--- config.mk ---
export PLATFORM = ihp-sg13g2
export DESIGN_NAME = result_display
export DESIGN_NICKNAME = d
export VERILOG_FILES = /design/src/rtl/display_pkg.sv /design/src/rtl/seg7_decoder.sv /design/src/rtl/result_display.sv
export SDC_FILE = /design/constraint.sdc
export NUM_CORES = 1
export LEC_CHECK = 0
export ABC_AREA = 1
export BUFFER_PORTS_ARGS = -buffer_cell sg13g2_buf_2
export CELL_PAD_IN_SITES_DETAIL_PLACEMENT = 2
export CELL_PAD_IN_SITES_GLOBAL_PLACEMENT = 2
export CORE_AREA = 18 18 163 166
export DETAILED_ROUTE_END_ITERATION = 10
export DIE_AREA = 0 0 181 184
export PLACE_DENSITY = 0.9
export SYNTH_ARGS = -nofsm -noshare
export SYNTH_HDL_FRONTEND = slang
export SYNTH_SLANG_ARGS = --single-unit
--- constraint.sdc ---
create_clock -name clk -period 1.9 [get_ports clk]
set_input_delay 0.38 -clock clk [delete_from_list [all_inputs] [get_ports clk]]
set_output_delay 0.38 -clock clk [all_outputs]
set_load 0.005 [all_outputs]
--- src/rtl/display_pkg.sv ---
// Shared types and constants for the result display: FSM encoding, segment
// patterns (active-low {g,f,e,d,c,b,a}) and double-dabble step count.
package display_pkg;

  typedef enum logic [1:0] {
    IDLE    = 2'd0,
    CONVERT = 2'd1,
    DONE    = 2'd2
  } state_t;

  localparam int RESULT_W = 13;
  localparam int BCD_W    = 16;
  localparam int DD_STEPS = 13;

  localparam logic [6:0] SEG_BLANK = 7'h7F;
  localparam logic [6:0] SEG_MINUS = 7'h3F;

  localparam logic [6:0] SEG_0 = 7'h40;
  localparam logic [6:0] SEG_1 = 7'h79;
  localparam logic [6:0] SEG_2 = 7'h24;
  localparam logic [6:0] SEG_3 = 7'h30;
  localparam logic [6:0] SEG_4 = 7'h19;
  localparam logic [6:0] SEG_5 = 7'h12;
  localparam logic [6:0] SEG_6 = 7'h02;
  localparam logic [6:0] SEG_7 = 7'h78;
  localparam logic [6:0] SEG_8 = 7'h00;
  localparam logic [6:0] SEG_9 = 7'h10;

endpackage

--- src/rtl/seg7_decoder.sv ---
// Combinational BCD digit to active-low 7-segment pattern; blank forces all
// segments off. Non-decimal codes also render blank.
module seg7_decoder
  import display_pkg::*;
(
  input  logic [3:0] digit,
  input  logic       blank,
  output logic [6:0] seg
);

  always_comb begin
    seg = SEG_BLANK;
    if (!blank) begin
      case (digit)
        4'd0:    seg = SEG_0;
        4'd1:    seg = SEG_1;
        4'd2:    seg = SEG_2;
        4'd3:    seg = SEG_3;
        4'd4:    seg = SEG_4;
        4'd5:    seg = SEG_5;
        4'd6:    seg = SEG_6;
        4'd7:    seg = SEG_7;
        4'd8:    seg = SEG_8;
        4'd9:    seg = SEG_9;
        default: seg = SEG_BLANK;
      endcase
    end
  end

endmodule

--- src/rtl/result_display.sv ---
// 13-bit ALU result -> 4-digit multiplexed 7-segment display via a sequential
// double-dabble converter. Define SIGNED_DISPLAY_EN for two's-complement display.
module result_display
  import display_pkg::*;
#(
  parameter int REFRESH_BITS = 18
) (
  input  logic                clk,
  input  logic                reset,
  input  logic [RESULT_W-1:0] result,
  output logic [6:0]          seg,
  output logic [3:0]          an,
  output logic                dp,
  output logic                busy
);

  state_t               state;
  logic [RESULT_W-1:0]  cap;
  logic [RESULT_W-1:0]  sh;
  logic [BCD_W-1:0]     bcd;
  logic [BCD_W-1:0]     digits;
  logic [3:0]           cnt;
  logic [REFRESH_BITS-1:0] ctr;
  logic [1:0]           sel;
  logic [3:0]           cur_digit;
  logic [3:0]           blank;
  logic [6:0]           dec_seg;
  logic [6:0]           seg_nxt;
`ifdef SIGNED_DISPLAY_EN
  logic                 neg_conv;
  logic                 neg_disp;
`endif

  // One double-dabble step: bias every nibble >= 5 by 3, then shift in the next bit.
  function automatic logic [BCD_W-1:0] dd_step(input logic [BCD_W-1:0] b,
                                               input logic in_bit);
    logic [BCD_W-1:0] a;
    a = b;
    for (int i = 0; i < 4; i++) begin
      if (a[4*i +: 4] >= 4'd5) a[4*i +: 4] = a[4*i +: 4] + 4'd3;
    end
    return {a[BCD_W-2:0], in_bit};
  endfunction

`ifdef SIGNED_DISPLAY_EN
  function automatic logic [RESULT_W-1:0] magnitude(input logic [RESULT_W-1:0] v);
    logic signed [RESULT_W:0] s;
    s = {v[RESULT_W-1], v};
    if (s < 0) s = -s;
    return s[RESULT_W-1:0];
  endfunction
`endif

  always_ff @(posedge clk) begin
    if (reset) begin
      state  <= IDLE;
      cap    <= '0;
      sh     <= '0;
      bcd    <= '0;
      cnt    <= '0;
      digits <= '0;
      busy   <= 1'b0;
`ifdef SIGNED_DISPLAY_EN
      neg_conv <= 1'b0;
      neg_disp <= 1'b0;
`endif
    end else begin
      case (state)
        IDLE: begin
          if (result != cap) begin
            cap   <= result;
`ifdef SIGNED_DISPLAY_EN
            sh       <= magnitude(result);
            neg_conv <= result[RESULT_W-1];
`else
            sh    <= result;
`endif
            bcd   <= '0;
            cnt   <= '0;
            busy  <= 1'b1;
            state <= CONVERT;
          end
        end
        CONVERT: begin
          bcd <= dd_step(bcd, sh[RESULT_W-1]);
          sh  <= {sh[RESULT_W-2:0], 1'b0};
          cnt <= cnt + 4'd1;
          if (cnt == 4'(DD_STEPS - 1)) state <= DONE;
        end
        DONE: begin
          digits <= bcd;
`ifdef SIGNED_DISPLAY_EN
          neg_disp <= neg_conv;
`endif
          busy   <= 1'b0;
          state  <= IDLE;
        end
        default: state <= IDLE;
      endcase
    end
  end

  assign sel       = ctr[REFRESH_BITS-1 -: 2];
  assign cur_digit = digits[{sel, 2'b00} +: 4];

  // A position is blank when it and every position to its left are zero.
  always_comb begin
    blank    = 4'b0000;
    blank[1] = (digits[15:4]  == '0);
    blank[2] = (digits[15:8]  == '0);
    blank[3] = (digits[15:12] == '0);
  end

  seg7_decoder u_dec (
    .digit (cur_digit),
    .blank (blank[sel]),
    .seg   (dec_seg)
  );

  always_comb begin
    seg_nxt = dec_seg;
`ifdef SIGNED_DISPLAY_EN
    // Negative magnitudes above 999 do not fit beside the sign: show "----".
    if (neg_disp && ((sel == 2'd3) || (digits[15:12] != '0))) seg_nxt = SEG_MINUS;
`endif
  end

  // Display output register stage
  always_ff @(posedge clk) begin
    if (reset) begin
      ctr <= '0;
      an  <= 4'hF;
      seg <= SEG_BLANK;
    end else begin
      ctr <= ctr + 1'b1;
      an  <= ~(4'b0001 << sel);
      seg <= seg_nxt;
    end
  end

  assign dp = 1'b1;

endmodule

--- ihp-sg13g2_excerpts/config.mk ---
# Some lines of ihp-sg13g2/config.mk
# The design's config.mk overrides what is set with ?=.
export DONT_USE_CELLS += \
sg13g2_lgcp_1 \
sg13g2_sighold \
sg13g2_slgcp_1 \
sg13g2_dfrbp_2
export CORE_MARGIN ?= 17.5
export PLACE_DENSITY ?= 0.65
export MIN_ROUTING_LAYER    ?= Metal2
export MAX_ROUTING_LAYER    ?= Metal5
--- ihp-sg13g2_excerpts/tech.lef ---
# Some lines of ihp-sg13g2/lef/sg13g2_tech.lef
LAYER Metal2
  TYPE ROUTING ;
  DIRECTION VERTICAL ;
  PITCH 0.48 ;
  WIDTH 0.20 ;
END Metal2
LAYER Metal3
  TYPE ROUTING ;
  DIRECTION HORIZONTAL ;
  PITCH 0.42 ;
  WIDTH 0.20 ;
END Metal3
LAYER Metal4
  TYPE ROUTING ;
  DIRECTION VERTICAL ;
  PITCH 0.48 ;
  WIDTH 0.20 ;
END Metal4
LAYER Metal5
  TYPE ROUTING ;
  DIRECTION HORIZONTAL ;
  PITCH 0.42 ;
  WIDTH 0.20 ;
END Metal5
# Some lines of ihp-sg13g2/lef/sg13g2_stdcell.lef
SITE CoreSite
  CLASS CORE ;
  SIZE 0.48 BY 3.78 ;
END CoreSite
--- ihp-sg13g2_excerpts/setRC.tcl ---
# Some lines of ihp-sg13g2/setRC.tcl
# kohm/um and pF/um, for estimates until the routed wires are extracted.
set_layer_rc -layer Metal2 -resistance 2.53519E-03 -capacitance 1.69121E-04
set_layer_rc -layer Metal3 -resistance 1.54329E-03 -capacitance 1.82832E-04
set_layer_rc -layer Metal4 -resistance 6.31424E-04 -capacitance 1.66454E-04
set_layer_rc -layer Metal5 -resistance 6.84051E-04 -capacitance 8.57431E-05
set_wire_rc -signal -resistance 2.07259E-03 -capacitance 1.73072E-04
set_wire_rc -clock -resistance 2.48603E-03 -capacitance 1.44812E-04
--- ihp-sg13g2_excerpts/cells.lib ---
/* Excerpt of the cell library that the flow read, with its values unchanged. It holds, for a
   selection of cell families, the type with the most total area after synthesis of run 1. It also
   covers part of the worst setup path after synthesis of run 1. Some of that path's arcs have their
   delay table, with only the index points near the path's slews and loads. Of an arc's conditions,
   only those that set its delay on the path are kept. The other tables are samples, cut to their
   first index points. Everything else is left out. */
/* ihp-sg13g2/lib/sg13g2_stdcell_typ_1p20V_25C.lib */
library (sg13g2_stdcell_typ_1p20V_25C) {
  delay_model : table_lookup;
  capacitive_load_unit (1,pf);
  leakage_power_unit : "1pW";
  time_unit : "1ns";
  voltage_unit : "1V";
  input_threshold_pct_fall : 50;
  input_threshold_pct_rise : 50;
  nom_temperature : 25;
  nom_voltage : 1.2;
  output_threshold_pct_fall : 50;
  output_threshold_pct_rise : 50;
  slew_lower_threshold_pct_fall : 20;
  slew_lower_threshold_pct_rise : 20;
  slew_upper_threshold_pct_fall : 80;
  slew_upper_threshold_pct_rise : 80;
  operating_conditions (sg13g2_stdcell_typ_1p20V_25C) {
    process : 1;
    temperature : 25;
    voltage : 1.2;
  }
  lu_table_template (TIMING_DELAY_7x7ds1) {
    variable_1 : input_net_transition;
    variable_2 : total_output_net_capacitance;
  }
  power_lut_template (passive_POWER_7x1ds1) {
    variable_1 : input_transition_time;
  }
  cell (sg13g2_a21oi_1) {
    area : 9.072;
    cell_leakage_power : 114.477;
    pin (Y) {
      direction : "output";
      function : "!((A1*A2)+B1)";
      max_capacitance : 0.3;
      timing () {
        related_pin : "B1";
        timing_sense : negative_unate;
        timing_type : combinational;
        when : "(A1 * !A2)";
        cell_fall (TIMING_DELAY_7x7ds1) {
          index_1 ("0.0186, 0.0966");
          index_2 ("0.001, 0.0234");
          values ( \
            "0.0222611, 0.0743531", \
            "0.0440485, 0.120523" \
          );
        }
      }
    }
    pin (A1) {
      direction : "input";
      capacitance : 0.00301392;
    }
    pin (A2) {
      direction : "input";
      capacitance : 0.00304949;
    }
    pin (B1) {
      direction : "input";
      capacitance : 0.00287829;
    }
  }
  cell (sg13g2_a221oi_1) {
    area : 14.5152;
    pin (Y) {
      direction : "output";
      function : "!((A1*A2)+(B1*B2)+C1)";
      max_capacitance : 0.3;
      timing () {
        related_pin : "B2";
        timing_sense : negative_unate;
        timing_type : combinational;
        when : "(A1 * !A2 * B1 * !C1)";
        cell_rise (TIMING_DELAY_7x7ds1) {
          index_1 ("0.0186, 0.0966, 0.174");
          index_2 ("0.001, 0.0234");
          values ( \
            "0.107336, 0.3069", \
            "0.136267, 0.33759", \
            "0.157489, 0.364341" \
          );
        }
      }
    }
    pin (A1) {
      direction : "input";
      capacitance : 0.00296655;
    }
    pin (A2) {
      direction : "input";
      capacitance : 0.00300247;
    }
    pin (B1) {
      direction : "input";
      capacitance : 0.00292453;
    }
    pin (B2) {
      direction : "input";
      capacitance : 0.00302059;
    }
    pin (C1) {
      direction : "input";
      capacitance : 0.0028559;
    }
  }
  cell (sg13g2_buf_1) {
    area : 7.2576;
    pin (X) {
      direction : "output";
      function : "A";
      max_capacitance : 0.3;
      timing () {
        related_pin : "A";
        timing_sense : positive_unate;
        timing_type : combinational;
        cell_rise (TIMING_DELAY_7x7ds1) {
          index_1 ("0.0186, 0.0966, 0.174");
          index_2 ("0.0234, 0.039");
          values ( \
            "0.115315, 0.158891", \
            "0.149228, 0.192875", \
            "0.170779, 0.214343" \
          );
        }
      }
    }
    pin (A) {
      direction : "input";
      capacitance : 0.00226339;
    }
  }
  cell (sg13g2_dfrbpq_1) {
    area : 48.9888;
    cell_leakage_power : 510.516;
    pin (Q) {
      direction : "output";
      function : "IQ";
      max_capacitance : 0.3;
    }
    pin (CLK) {
      direction : "input";
      capacitance : 0.00276968;
      internal_power () {
        rise_power (passive_POWER_7x1ds1) {
          index_1 ("0.0186, 0.0966, 0.174");
          values ( \
            "0.0110468, 0.0106605, 0.0106869" \
          );
        }
      }
    }
    pin (D) {
      direction : "input";
      capacitance : 0.00141962;
    }
    pin (RESET_B) {
      direction : "input";
      capacitance : 0.00508666;
    }
    ff (IQ,IQN) {
      clear : "RESET_B'";
      clocked_on : "CLK";
      next_state : "D";
    }
  }
  cell (sg13g2_inv_1) {
    area : 5.4432;
    cell_leakage_power : 63.0032;
    pin (Y) {
      direction : "output";
      function : "!(A)";
      max_capacitance : 0.3;
      timing () {
        related_pin : "A";
        timing_sense : negative_unate;
        timing_type : combinational;
        cell_fall (TIMING_DELAY_7x7ds1) {
          index_1 ("0.0186, 0.0966, 0.174");
          index_2 ("0.001, 0.0234, 0.039");
          values ( \
            "0.0198838, 0.0721482, 0.106608", \
            "0.0396842, 0.11785, 0.155482", \
            "0.0504068, 0.151895, 0.196172" \
          );
        }
      }
    }
    pin (A) {
      direction : "input";
      capacitance : 0.00286745;
    }
  }
  cell (sg13g2_nand2_1) {
    area : 7.2576;
    cell_leakage_power : 81.2456;
    pin (Y) {
      direction : "output";
      function : "!(A*B)";
      max_capacitance : 0.3;
    }
    pin (A) {
      direction : "input";
      capacitance : 0.00288593;
    }
    pin (B) {
      direction : "input";
      capacitance : 0.00297812;
    }
  }
  cell (sg13g2_nand3b_1) {
    area : 12.7008;
    pin (Y) {
      direction : "output";
      function : "!(!A_N*B*C)";
      max_capacitance : 0.3;
      timing () {
        related_pin : "B";
        timing_sense : negative_unate;
        timing_type : combinational;
        cell_fall (TIMING_DELAY_7x7ds1) {
          index_1 ("0.0966, 0.174");
          index_2 ("0.001, 0.0234");
          values ( \
            "0.0810279, 0.225939", \
            "0.0980159, 0.25704" \
          );
        }
      }
    }
    pin (A_N) {
      direction : "input";
      capacitance : 0.00222256;
    }
    pin (B) {
      direction : "input";
      capacitance : 0.00297309;
    }
    pin (C) {
      direction : "input";
      capacitance : 0.00298984;
    }
  }
  cell (sg13g2_nor4_1) {
    area : 10.8864;
    pin (Y) {
      direction : "output";
      function : "!(A+B+C+D)";
      max_capacitance : 0.3;
      timing () {
        related_pin : "D";
        timing_sense : negative_unate;
        timing_type : combinational;
        cell_rise (TIMING_DELAY_7x7ds1) {
          index_1 ("0.0186, 0.0966");
          index_2 ("0.001, 0.0234, 0.039");
          values ( \
            "0.0712824, 0.340684, 0.524092", \
            "0.0957404, 0.36616, 0.550425" \
          );
        }
      }
    }
    pin (A) {
      direction : "input";
      capacitance : 0.00298675;
    }
    pin (B) {
      direction : "input";
      capacitance : 0.003003;
    }
    pin (C) {
      direction : "input";
      capacitance : 0.00297233;
    }
    pin (D) {
      direction : "input";
      capacitance : 0.00283259;
    }
  }
  cell (sg13g2_o21ai_1) {
    area : 9.072;
    cell_leakage_power : 126.64;
    pin (Y) {
      direction : "output";
      function : "!((A1+A2)*B1)";
      max_capacitance : 0.3;
      timing () {
        related_pin : "A2";
        timing_sense : negative_unate;
        timing_type : combinational;
        cell_rise (TIMING_DELAY_7x7ds1) {
          index_1 ("0.0966, 0.174, 0.3294");
          index_2 ("0.001, 0.0234, 0.039");
          values ( \
            "0.0878974, 0.251992, 0.359716", \
            "0.108542, 0.286795, 0.394957", \
            "0.138326, 0.351492, 0.466028" \
          );
        }
      }
    }
    pin (A1) {
      direction : "input";
      capacitance : 0.00337155;
    }
    pin (A2) {
      direction : "input";
      capacitance : 0.0033406;
    }
    pin (B1) {
      direction : "input";
      capacitance : 0.00320963;
    }
  }
}
======== After elaboration in Yosys (flattened, before gate mapping) ========
Memory sizes are Yosys's and may differ from the RTL's. A register that Yosys moved wholly into a read port is not among the register bits.
Cells that the tools add are included.
storage, ports and cells
  word-level logic and storage cells ...... 58
  bits of input ports ..................... 15
  register bits after elaboration ......... 87
  output and inout bits ................... 13
  ROM bits ................................ 112
  bits in latches ......................... 0
  memories kept ........................... 1
  RAM bits ................................ 0
memories
  memory            words  bits a word  read ports  clocked after Yosys merged registers in  wr ports  RTL line            source
  (name not given)  16     7            1           1                                        0         seg7_decoder.sv:14  case (digit)
cells by class
  divide/modulo/power cells ............... 0
  reductions and logical operators ........ 11
  muxes and demuxes ....................... 17
  eq/ne operators ......................... 6
  shift operators ......................... 2
  add/subtract/negate cells ............... 6
  bitwise operators ....................... 1
  multipliers ............................. 0
  order comparisons ....................... 5
operators by type and width
  operator                                                                              count
  16-bit one-hot mux with 2 select lines                                                1
  13-bit one-hot mux with 2 select lines                                                1
  18-bit by 1-bit adder with 18-bit output (second input constant)                      1
  4-bit by 3-bit greater-or-equal comparator with 1-bit output (second input constant)  4
  16-bit 2-to-1 mux                                                                     1
  4-bit 2-to-1 mux                                                                      4
  16-bit by 5-bit variable part select with 4-bit output                                1
  13-bit 2-to-1 mux                                                                     1
  13-bit inequality test                                                                1
  4-bit by 2-bit adder with 4-bit output (second input constant)                        3
  12-bit logical NOT                                                                    1
  8-bit logical NOT                                                                     1
  4-bit one-hot mux with 2 select lines                                                 1
  2-bit AND reduction                                                                   4
  4-bit by 1-bit adder with 4-bit output (second input constant)                        1
  4-bit equality test (second input constant)                                           1
  4-bit logical NOT                                                                     1
  2-bit 2-to-1 mux                                                                      2
  2-bit inequality test (second input constant)                                         2
  4-bit NOT                                                                             1
  2-bit one-hot mux with 2 select lines                                                 1
  2-bit nonzero test                                                                    2
  1-bit by 2-bit left shift with 4-bit output (first input constant)                    1
  3-bit by 2-bit adder with 3-bit output (second input constant)                        1
  9 further kinds                                                                       10

======== Logic depth before layout (Yosys ltp) ========
Gate-level depths: netlist of run 1.
  depth in word-level cells ............... 4
  gate-level depth with buffers ........... 12
  depth with buffers taken out ............ 10

======== Cells and area by module ========
Synthesis of run 1 repeated with hierarchy kept, for this count alone.
second synthesis, totals
  cell total of the unflattened synthesis .. 521
  area, all modules ....................... 8222.5 µm²
modules (own cells, without submodules)
  module          area an instance (µm²)  instances  cells each  seq. area each (µm²)
  result_display  7973.9                  1          494         4604.9
  seg7_decoder    248.6                   1          27          0.0

======== Worst setup path after synthesis of run 1 ========
Ideal clock, no wire load.
  path type ............................... input to register
  from .................................... input result[8]
  to ...................................... register sh[8]
  buffers on the path ..................... 3
  data arrival time ....................... 1.426 ns
  path slack .............................. 0.345 ns
  setup time .............................. 0.130 ns
  stages on the path ...................... 11
  data required time ...................... 1.770 ns
  path through ............................ inv_1 -> a221oi_1 -> nand3b_1 -> nor4_1 -> nand2b_1 -> buf_1 -> nand2_1 -> buf_1 -> buf_1 -> o21ai_1 -> a21oi_1
between the ends
  cells in the longest elaborated chain, start to end .. 3
  elaborated cells on any way between the ends .. 5
  those cells by class .................... eq/ne: 2; mux: 2; reduce/logical: 1
ends and longest elaborated chain
  element                          RTL line              source
  start: declaration               result_display.sv:10  input logic [RESULT_W-1:0] result,
  13-bit inequality test           result_display.sv:70  if (result != cap) begin
  2-bit inequality test (no line)  --
  2-bit AND reduction (no line)    --
  end signal: assignment           result_display.sv:76  sh <= result;
  end signal: assignment           result_display.sv:86  sh <= {sh[RESULT_W-2:0], 1'b0};
  end: declaration                 result_display.sv:19  logic [RESULT_W-1:0] sh;
Parallel ways exist; a longest one is shown, timed or not. The select of a mux whose other input is x is not followed.
A chain may end at the register's enable or synchronous reset.

======== Worst setup path after layout of run 1 ========
  from .................................... register ctr[1]
  to ...................................... register ctr[16]
between the ends
  cells in the longest elaborated chain, start to end .. 1
ends and longest elaborated chain
  element                                   RTL line               source
  start: declaration                        result_display.sv:23   logic [REFRESH_BITS-1:0] ctr;
  start signal: assignment                  result_display.sv:135  ctr <= ctr + 1'b1;
  18-bit by 1-bit adder with 18-bit output  result_display.sv:135
Every way passes these cells.

======== The excerpt's cells in the synthesized netlist of run 1 ========
cells by type
  library cell      count  area (µm²)
  dfrbpq_1          94     4604.9
  o21ai_1           59     535.2
  nand2_1           62     450.0
  a21oi_1           47     426.4
  inv_1             64     348.4
  buf_1             29     210.5
  a221oi_1          3      43.5
  nand3b_1          1      12.7
  nor4_1            1      10.9
  other types (15)  168    1590.8
  total             528    8233.3

======== Slew, load and delay along the worst setup path after synthesis of run 1 ========
Ideal clock, no wire load.
launch
  path type ............................... input to register
  input arrival ........................... 0.3800 ns
arc by arc
  library cell  pins      edges         slew at the input (ns)  fanout  load (pF)  arc delay (ns)  arrival at the output (ns)
  inv_1         A to Y    rise to fall  0.0000                  2       0.0060     0.0255          0.4055
  a221oi_1      B2 to Y   fall to rise  0.0214                  1       0.0031     0.1269          0.5324
  nand3b_1      B to Y    rise to fall  0.1083                  1       0.0027     0.0950          0.6274
  nor4_1        D to Y    fall to rise  0.0599                  1       0.0023     0.0996          0.7270
  nand2b_1      A_N to Y  rise to rise  0.1057                  1       0.0023     0.0917          0.8187
  buf_1         A to X    rise to rise  0.0275                  9       0.0250     0.1236          0.9424
  nand2_1       A to Y    rise to fall  0.1101                  1       0.0022     0.0616          1.0040
  buf_1         A to X    fall to fall  0.0427                  10      0.0270     0.1264          1.1304
  buf_1         A to X    fall to fall  0.0906                  10      0.0294     0.1528          1.2832
  o21ai_1       A2 to Y   fall to rise  0.0980                  1       0.0030     0.1026          1.3858
  a21oi_1       B1 to Y   rise to fall  0.0772                  1       0.0014     0.0400          1.4258
end of the path
  data arrival time ....................... 1.4258 ns
  data required time ...................... 1.7704 ns
  path slack .............................. 0.3446 ns

==> results of run 1 <==
## placed cells by master (no fill, tap or decap), types with 17 or more instances in the layout
cell type  count
a21oi_1       47
buf_1         40
buf_2         26
dfrbpq_1      94
inv_1         66
nand2_1       62
nand3_1       32
nor2_1        48
nor3_1        17
o21ai_1       59
tiehi         95
## flip-flops by register name, indices dropped and copies added, names as in the netlist
name    flops
digits     16
state       2
cap        13
seg         7
cnt         4
busy        1
ctr        18
an          4
bcd        16
sh         13
## layer usage
| layer | wire length (um) | part of all wire, % | vias up |
|---|---|---|---|
| Metal1 | - | - | 2042 |
| Metal2 | 10500 | 62 | 1757 |
| Metal3 | 6334 | 37 | 27 |
| Metal4 | 129 | 0.76 | 0 |
| Metal5 | 0 | 0 | - |
## where the power goes
group          internal (W)  total, W  switching (W)
logic             0.0000902  0.000267       0.000176
clock network       0.00126   0.00186       0.000598
registers           0.00275   0.00278      0.0000301
## worst max-delay path by stage
stage                    to  cells after the start  startpoint
floorplan             sh[8]                     11   result[8]
detailed placement    sh[8]                      9   result[6]
CTS                 ctr[17]                      9      ctr[1]
finish              ctr[16]                     11      ctr[1]
global placement      sh[8]                      9   result[9]
global route        ctr[16]                     11      ctr[0]
## kinds of logic (layout without fill, tap and decap cells)
group	count (synthesis)	after routing	share of synthesized area, %
buf+inv	93	150	6.787
other cells	1	95	0.08815
flops	94	94	55.93
simple gates	206	206	21.09
compound gates	121	121	13.81
xor+xnor	13	13	2.292
## worst max-delay path: stages, from the launching register on
cell	delay, ps
dfrbpq_1	200
nand3_1	160
nor3_2	160
nand4_1	140
buf_4	110
nor3_2	130
nand4_1	200
nor3_2	200
buf_1	130
and2_1	100
nor2_1	40
nor2_1	60
## what timing repair did
action	CTS	global route
endpoints found under the hold margin	0	0
endpoints found under the setup margin	0	2
setup buffers	0	4
## through the flow
step	util (%)	TNS (ps)	instance area [um^2]	setup slack, ps	hold slack [ps]
after floorplan	-	0	8916	344.6	258.6
after global placement	44.38	0	9210	149.8	268.6
after detailed placement	44.38	0	9210	65.13	291.3
after CTS	48.04	0	9970	86.04	299.8
after global routing	48.22	-34.31	10010	-29.00	300.3
final	48.22	0	10010	146.2	290.5
## layout make-up
class,count,area [um^2],share of cell area (%)
inverter,64,348.4,3.481
clock buffer,17,749.3,7.489
clock inverter,2,10.89,0.1088
sequential,94,4605,46.02
tie,95,689.5,6.890
multi-input combinational,340,3063,30.61
timing repair buffer,67,540.7,5.403
==> impl_metrics.env, run 1 <==
export IMPL_critPathCaptureType="register"
export IMPL_setup_violations_final=0
export IMPL_power_per_cell_area_nw_per_um2=490.8
export IMPL_vias_per_cell=5.635
export IMPL_violations="fanout limit"
export IMPL_r2r_start="ctr[1]"
export IMPL_ctsHoldBuffers=0
export IMPL_cp_max_fo=4
export IMPL_gr_usage_metal3_pct=9.554
export IMPL_whs_path_depth=1
export IMPL_first_pass_iters=4
export IMPL_fmax_mhz=570.2
export IMPL_syn_area_per_cell_um2=15.59
export IMPL_worstPathRequired_ps=2080
export IMPL_drc=0
export IMPL_nWellTaps=0
export IMPL_finalCritPeriodShare_pct=92.31
export IMPL_relSlewSlack_pct=86.59
export IMPL_cts_resized=0
export IMPL_ys_seq_elements=94
export IMPL_layout_drive_gt1_share_pct=7.069
export IMPL_die_w_um=181
export IMPL_hold_violations=0
export IMPL_fin_nets=694
export IMPL_yosysMostFrequentCell="dfrbpq_1"
export IMPL_drt_iter0_drc=156
export IMPL_dieArea_um2=33300
export IMPL_cts_buffers=17
export IMPL_cts_tree="done"
export IMPL_critPathKind="reg -> reg"
export IMPL_drv_fanout=1
export IMPL_grt_usage_pct=7.155
export IMPL_pin_count=28
export IMPL_syn_inst=528
export IMPL_r2r_end="ctr[16]"
export IMPL_final_cells=679
export IMPL_metal2_usage_pct=20.43
export IMPL_wire_per_inst_um=24.98
export IMPL_syn_area_um2=8234
export IMPL_max_slew_worst_pin_slew_ps=336.1
export IMPL_status="complete, but fails checks"
export IMPL_ys_flop_type="dfrbpq_1"
export IMPL_worst_setup_path_start_kind="register"
export IMPL_overflow=0
export IMPL_yosys_area_top_type="dfrbpq_1"
export IMPL_fill_cells=1355
export IMPL_fp_dieH_um=184
export IMPL_skew_ps=6.019
export IMPL_vias=3826
export IMPL_dpl_hpwl_um=12950
export IMPL_clk_pin_slew_ps=30
export IMPL_cts_buffer_depth=2
export IMPL_rows=38
export IMPL_dp_cells=656
export IMPL_slew_violations=0
export IMPL_p_total_w=0.004911
export IMPL_leakage_nw=704.3
export IMPL_synth_top_cells_by_count="94 x dfrbpq_1, 64 x inv_1, 62 x nand2_1"
export IMPL_h_tree_depth=4
export IMPL_yosys_warnings=1
export IMPL_use_metal4_pct=0.06838
export IMPL_synth_top_area_share_pct=55.93
export IMPL_port_buffers=26
export IMPL_yosysSeqAreaShare_pct=55.93
export IMPL_insertedDiodeCount=0
export IMPL_routed_wl_um=16960
export IMPL_drtAntennaViolNets=0
export IMPL_critPathArrivalTime_ps=1930
export IMPL_clk_latency_ps=300
export IMPL_period_minus_slack_ps=1754
export IMPL_start_util_pct=39.67
export IMPL_synth_cell_types=24
export IMPL_hold_path_end="ctr[0]"
export IMPL_cap_violations=0
export IMPL_hold_path_class="reg -> reg"
export IMPL_synthTopCellsByArea="dfrbpq_1 56%, o21ai_1 6.5%, nand2_1 5.5%"
export IMPL_core_um2=20750
export IMPL_grt_pass1_wl_um=27470
export IMPL_worst_r2r_path_depth=11
export IMPL_ctsRootBufferMaster="buf_8"
export IMPL_top_usage_layer="Metal2"
export IMPL_grt_max_degree=17
export IMPL_gp_congestion=0.4818
export IMPL_area_delta_synth_final_pct=21.53
export IMPL_grt_pass1_vias=4217
export IMPL_r2r_slack_ps=150
export IMPL_min_delay_start="ctr[0]"
export IMPL_ir_drop_mv=9.297
export IMPL_clock_sinks=94
export IMPL_antenna_found_initial=0
Power figures use the tool's default switching activity.
==> inputs of run 2 (changes only) <==
--- a/config.mk
+++ b/config.mk
@@ -15,4 +15,5 @@
 export PLACE_DENSITY = 0.9
 export SYNTH_ARGS = -nofsm -noshare
 export SYNTH_HDL_FRONTEND = slang
+export SYNTH_HIERARCHICAL = 1
 export SYNTH_SLANG_ARGS = --single-unit
==> impl_metrics.env, run 2 <==
export IMPL_status="complete, but fails checks"
export IMPL_violations="fanout limit"
export IMPL_muxShareOfSynthArea_pct=0
export IMPL_clk_latency_ps=300
export IMPL_wl_metal4_um=268
export IMPL_vias=3843
export IMPL_setup_violations_final=0
export IMPL_critPathArrivalTime_ps=1910
export IMPL_fill_cells=1348
export IMPL_yosysMostFrequentCell="dfrbpq_1"
export IMPL_slew_violations=0
export IMPL_hold_violations=0
export IMPL_syn_area_per_cell_um2=15.78
export IMPL_drv_fanout=1
export IMPL_fin_nets=688
export IMPL_clk_pin_slew_ps=30
export IMPL_min_delay_start="reset"
export IMPL_rows=38
export IMPL_worst_setup_path_start_kind="register"
export IMPL_core_um2=20750
export IMPL_ys_flop_type="dfrbpq_1"
export IMPL_synth_xor_area_share_pct=2.471
export IMPL_cts_buffer_depth=2
export IMPL_max_slew_worst_pin_slew_ps=367.3
export IMPL_drc=0
export IMPL_synth_simple_area_share_pct=18.69
export IMPL_leakage_nw=705.5
export IMPL_yosys_warnings=4
export IMPL_area_delta_synth_final_pct=21.82
export IMPL_power_per_cell_area_nw_per_um2=510.8
export IMPL_fin_util_pct=48.27
export IMPL_drtAntennaViolNets=0
export IMPL_routed_wl_um=17330
export IMPL_yosysSeqAreaShare_pct=56.00
export IMPL_design_area_um2=10020
export IMPL_die_w_um=181
export IMPL_synth_cell_types=29
export IMPL_skew_ps=4.922
export IMPL_insertedDiodeCount=0
export IMPL_critPathKind="reg -> reg"
export IMPL_relSlewSlack_pct=85.35
export IMPL_largest_register="ctr"
export IMPL_port_buffers=26
export IMPL_grt_pass1_vias=4167
export IMPL_reg_top3="ctr: 18 flops, bcd: 16 flops, digits: 16 flops"
export IMPL_dpl_hpwl_um=12400
export IMPL_layout_drive_gt1_share_pct=8.767
export IMPL_syn_area_um2=8223
export IMPL_synth_top_area_share_pct=56.00
export IMPL_vias_per_cell=5.710
export IMPL_drt_iter0_drc=152
export IMPL_fmax_mhz=575.1
export IMPL_fp_dieH_um=184
export IMPL_hold_path_class="in -> reg"
export IMPL_synth_comb_area_leader="simple AND/OR/NAND/NOR gates"
export IMPL_start_util_pct=39.62
export IMPL_critPathCaptureType="register"
export IMPL_grt_usage_pct=7.252
export IMPL_layout_commonest_cell="tiehi"
export IMPL_ys_seq_elements=94
export IMPL_syn_inst=521
export IMPL_placed_area_um2=9212
export IMPL_wl_metal3_um=6513
export IMPL_grt_pass1_wl_um=27910
export IMPL_wire_per_inst_um=25.75
export IMPL_clock_sinks=94
export IMPL_period_minus_slack_ps=1739
export IMPL_cap_violations=0
export IMPL_h_tree_depth=4
export IMPL_synthTopCellsByArea="dfrbpq_1 56%, a21oi_1 7.7%, o21ai_1 6.6%"
export IMPL_antenna_found_initial=0
export IMPL_yosys_area_top_type="dfrbpq_1"
export IMPL_ctsRootBufferMaster="buf_8"
export IMPL_pin_count=28
export IMPL_critPathLaunch="ctr[0]"
export IMPL_dieArea_um2=33300
export IMPL_finalCritPeriodShare_pct=91.52
export IMPL_holdWs_ps=282.2
export IMPL_first_pass_iters=4
export IMPL_pre_cts_ws_ps=94.75
export IMPL_final_cell_mix="95 x tiehi, 94 x dfrbpq_1, 70 x a21oi_1"
export IMPL_nWellTaps=0
export IMPL_setup_slack_ps=161.1
export IMPL_cts_buffers=17
export IMPL_largest_register_ffs=18
export IMPL_synth_top_cells_by_count="94 x dfrbpq_1, 70 x a21oi_1, 60 x nand2_1, 60 x o21ai_1, 58 x inv_1"
export IMPL_grt_max_degree=17
export IMPL_synth_compound_area_share_pct=16.35
export IMPL_worstPathRequired_ps=2080
export IMPL_r2r_start="ctr[0]"
export IMPL_cp_max_fo=5
export IMPL_gp_congestion=0.4823
export IMPL_overflow=0
export IMPL_metal2_length_um=10550
export IMPL_cts_tree="done"
export IMPL_ir_drop_mv=5.445
run 2: cell count changes after synthesis, sizes merged, moves of 3 or more:
cell | previous run | this run
a21oi | 47 | 72
nand3 | 32 | 21
nand4 | 14 | 5
nor2 | 48 | 40
buf | 29 | 24
inv | 64 | 61
run 2: critical path, stage by stage, from the launching register on:
cell	delay (ps)
dfrbpq_1	210
nand3_1	160
nor3_2	160
nand4_1	190
nor3_2	150
nand4_1	130
buf_2	120
nor3_2	180
nand3_1	150
nand2_1	70
nor2b_2	110
run 2: what timing repair did:
item	CTS	global route
endpoints found under the setup margin	0	2
hold buffers	0	0
gates resized for setup	0	0
setup buffers	0	6
run 2: final cells by class:
class	count	area (um^2)	area share [%]
Sequential cell	94	4605	45.97
Multi-Input combinational cell	341	3084	30.79
Clock buffer	17	749.3	7.481
Tie cell	95	689.5	6.883
Timing Repair Buffer	63	526.2	5.253
Inverter	61	352.0	3.514
Clock inverter	2	10.89	0.1087
run 2: final timing paths:
kind	end	depth (start not counted)	slack [ps]
max reg2reg	ctr[17]	10	160
min reg2reg	ctr[0]	1	290
max	ctr[17]	10	160
min	ctr[14]	2	280
run 2: report_power, final:
group          switching [W]  internal (W)
registers          0.0000525       0.00283
logic               0.000247      0.000132
clock network       0.000596       0.00126
total               0.000896       0.00422
run 2: logic make-up after synthesis:
| logic type | Yosys count |
|---|---|
| AND/OR/NAND/NOR | 183 |
| XOR/XNOR | 14 |
| AO/OA/AOI/OAI | 144 |
| buffers and inverters | 85 |
| other | 1 |
| flip-flops | 94 |
run 2: through the flow:
stage               setup TNS (ps)  instances  total power (W)
floorplan                        0        615         0.003130
global placement                 0        648         0.003241
detailed placement               0        648         0.003270
CTS                              0        667         0.005147
global route                -21.09        673         0.005276
finish                           0        673         0.005117
run 2: per-layer routing:
layer	share of wire [%]	global-route usage (%)
Metal2	61	21.17
Metal3	38	9.389
Metal4	1.5	0
Metal5	0	0
==> inputs of run 3 (changes only) <==
--- a/config.mk
+++ b/config.mk
@@ -9,10 +9,10 @@
 export BUFFER_PORTS_ARGS = -buffer_cell sg13g2_buf_2
 export CELL_PAD_IN_SITES_DETAIL_PLACEMENT = 2
 export CELL_PAD_IN_SITES_GLOBAL_PLACEMENT = 2
-export CORE_AREA = 18 18 163 166
+export CORE_AREA = 18 18 158 161
 export DETAILED_ROUTE_END_ITERATION = 10
-export DIE_AREA = 0 0 181 184
-export PLACE_DENSITY = 0.9
+export DIE_AREA = 0 0 176 179
+export PLACE_DENSITY = 0.95
 export SYNTH_ARGS = -nofsm -noshare
 export SYNTH_HDL_FRONTEND = slang
 export SYNTH_HIERARCHICAL = 1
==> constraint.sdc (replaced) <==
create_clock -name clk -period 2.2 [get_ports clk]
set_input_delay 0.22 -clock clk [delete_from_list [all_inputs] [get_ports clk]]
set_output_delay 0.22 -clock clk [all_outputs]
set_load 0.005 [all_outputs]
==> impl_metrics.env, run 3 (same netlist as run 2, synthesis figures left out) <==
export IMPL_dieArea_um2=31500
export IMPL_layout_drive_gt1_share_pct=8.358
export IMPL_area_delta_synth_final_pct=21.32
export IMPL_wl_metal3_um=6991
export IMPL_clock_sinks=94
export IMPL_r2r_slack_ps=380
export IMPL_cts_buffers=17
export IMPL_whs_path_depth=2
export IMPL_worst_r2r_path_depth=9
export IMPL_final_cell_mix="95 x tiehi, 94 x dfrbpq_1, 70 x a21oi_1"
export IMPL_cts_tree="done"
export IMPL_power_per_cell_area_nw_per_um2=445.4
export IMPL_dp_cells=651
export IMPL_path_common_cell="nor3_2"
export IMPL_vias_per_cell=5.918
export IMPL_worst_setup_path_start_kind="register"
export IMPL_overflow=0
export IMPL_wl_metal4_um=549
export IMPL_cts_resized=0
export IMPL_hold_path_class="in -> reg"
export IMPL_grt_pass1_vias=4418
export IMPL_crit_chain="nand3_1 > nor3_2 > nand4_1 > nor3_2 > nand4_1 > nor3_2 > nand3_1 > nand2_1 > nor2b_2"
export IMPL_nWellTaps=0
export IMPL_insertedDiodeCount=0
export IMPL_critPathKind="reg -> reg"
export IMPL_max_slew_worst_pin_slew_ps=330.7
export IMPL_status="complete, but fails checks"
export IMPL_ctsRootBufferMaster="buf_8"
export IMPL_leakage_nw=631.6
export IMPL_pin_count=28
export IMPL_holdWs_ps=110.1
export IMPL_final_cells=670
export IMPL_layout_commonest_cell="tiehi"
export IMPL_dpl_hpwl_um=12990
export IMPL_postCtsSetupRepairBufs=0
export IMPL_ir_drop_mv=13.59
export IMPL_die_w_um=176
export IMPL_worstPathRequired_ps=2380
export IMPL_cap_violations=0
export IMPL_r2r_end="ctr[17]"
export IMPL_drv_fanout=1
export IMPL_grt_pass1_wl_um=30290
export IMPL_drtAntennaViolNets=0
export IMPL_min_delay_start="reset"
export IMPL_hold_path_end="ctr[14]"
export IMPL_antenna_found_initial=0
export IMPL_final_setup_tns_ps=0
export IMPL_fin_nets=685
export IMPL_core_um2=19540
export IMPL_routed_wl_um=18780
export IMPL_grt_max_degree=17
export IMPL_skew_ps=7.097
export IMPL_max_stage_delay_ps=220
export IMPL_grt_usage_pct=8.542
export IMPL_vias=3965
export IMPL_drt_iter0_drc=211
export IMPL_violations="fanout limit"
export IMPL_p_total_w=0.004443
export IMPL_h_tree_depth=4
export IMPL_largest_register="ctr"
export IMPL_gp_congestion=0.4611
export IMPL_rows=37
export IMPL_wire_per_inst_um=28.03
export IMPL_first_pass_iters=4
export IMPL_finalCritPeriodShare_pct=82.83
export IMPL_port_buffers=26
export IMPL_critPathArrivalTime_ps=2000
export IMPL_period_minus_slack_ps=1822
export IMPL_clk_pin_slew_ps=30
export IMPL_drc=0
export IMPL_cts_buffer_depth=2
export IMPL_cp_max_fo=5
export IMPL_critical_path_slowest_cell="nand4_1"
export IMPL_hold_violations=0
export IMPL_rsz0062_at_grt="no"
export IMPL_cpLargestDelayFamily="simple AND/OR/NAND/NOR gates"
export IMPL_reg_top3="ctr: 18 flops, bcd: 16 flops, digits: 16 flops"
export IMPL_ctsHoldBuffers=0
export IMPL_r2r_start="ctr[0]"
export IMPL_relSlewSlack_pct=86.81
export IMPL_start_util_pct=42.09
export IMPL_slew_violations=0
export IMPL_crit_buf_inv=0
export IMPL_critPathCaptureType="register"
export IMPL_fin_util_pct=51.06
export IMPL_fp_dieH_um=179
export IMPL_fmax_mhz=548.8
export IMPL_metal2_length_um=11240
export IMPL_clk_latency_ps=300
export IMPL_largest_register_ffs=18
export IMPL_setup_violations_final=0
==> run 3: cell types whose count changed in the layout (fill, tap and decap cells not counted) <==
cell,before,now
buf_2,29,27
buf_8,2,1
==> run 3: worst max path at each step <==
stage / cells after the start / slack (ps) / start / endpoint
detailed placement: 9 / 400 / ctr[0] / ctr[17]
finish: 9 / 380 / ctr[0] / ctr[17]
global route: 9 / 90 / ctr[0] / ctr[17]
global placement: 9 / 540 / ctr[0] / ctr[17]
floorplan: 9 / 760 / ctr[0] / ctr[17]
CTS: 9 / 330 / ctr[0] / ctr[17]
==> run 3: area by class of cell <==
class | instances | area (um^2)
multi-input combinational | 341 | 3084
sequential | 94 | 4605
inverter | 61 | 352.0
clock inverter | 2 | 10.89
clock buffer | 17 | 749.3
tie | 95 | 689.5
fill | 1253 | 9560
timing repair buffer | 60 | 484.4
==> run 3: power by group <==
group	switching (W)	internal [W]
clock network	0.000526	0.00109
registers	0.0000493	0.00244
logic	0.000221	0.000113
total	0.000797	0.00365
==> run 3: metal layers <==
layer   track usage, %  share of wire, %  up-vias
Metal1               -                 -     2008
Metal2           24.80                60     1894
Metal3           10.96                37       63
Metal4          0.2640               2.9        0
Metal5               0                 0        -
==> run 3: through the flow <==
step	worst slack [ps]	instance area, um^2
2_1_floorplan	764.2	8905
3_3_place_gp	540.9	9215
3_5_place_dp	401.3	9215
4_1_cts	332.8	9976
5_1_grt	93.11	9976
6_report	377.8	9976
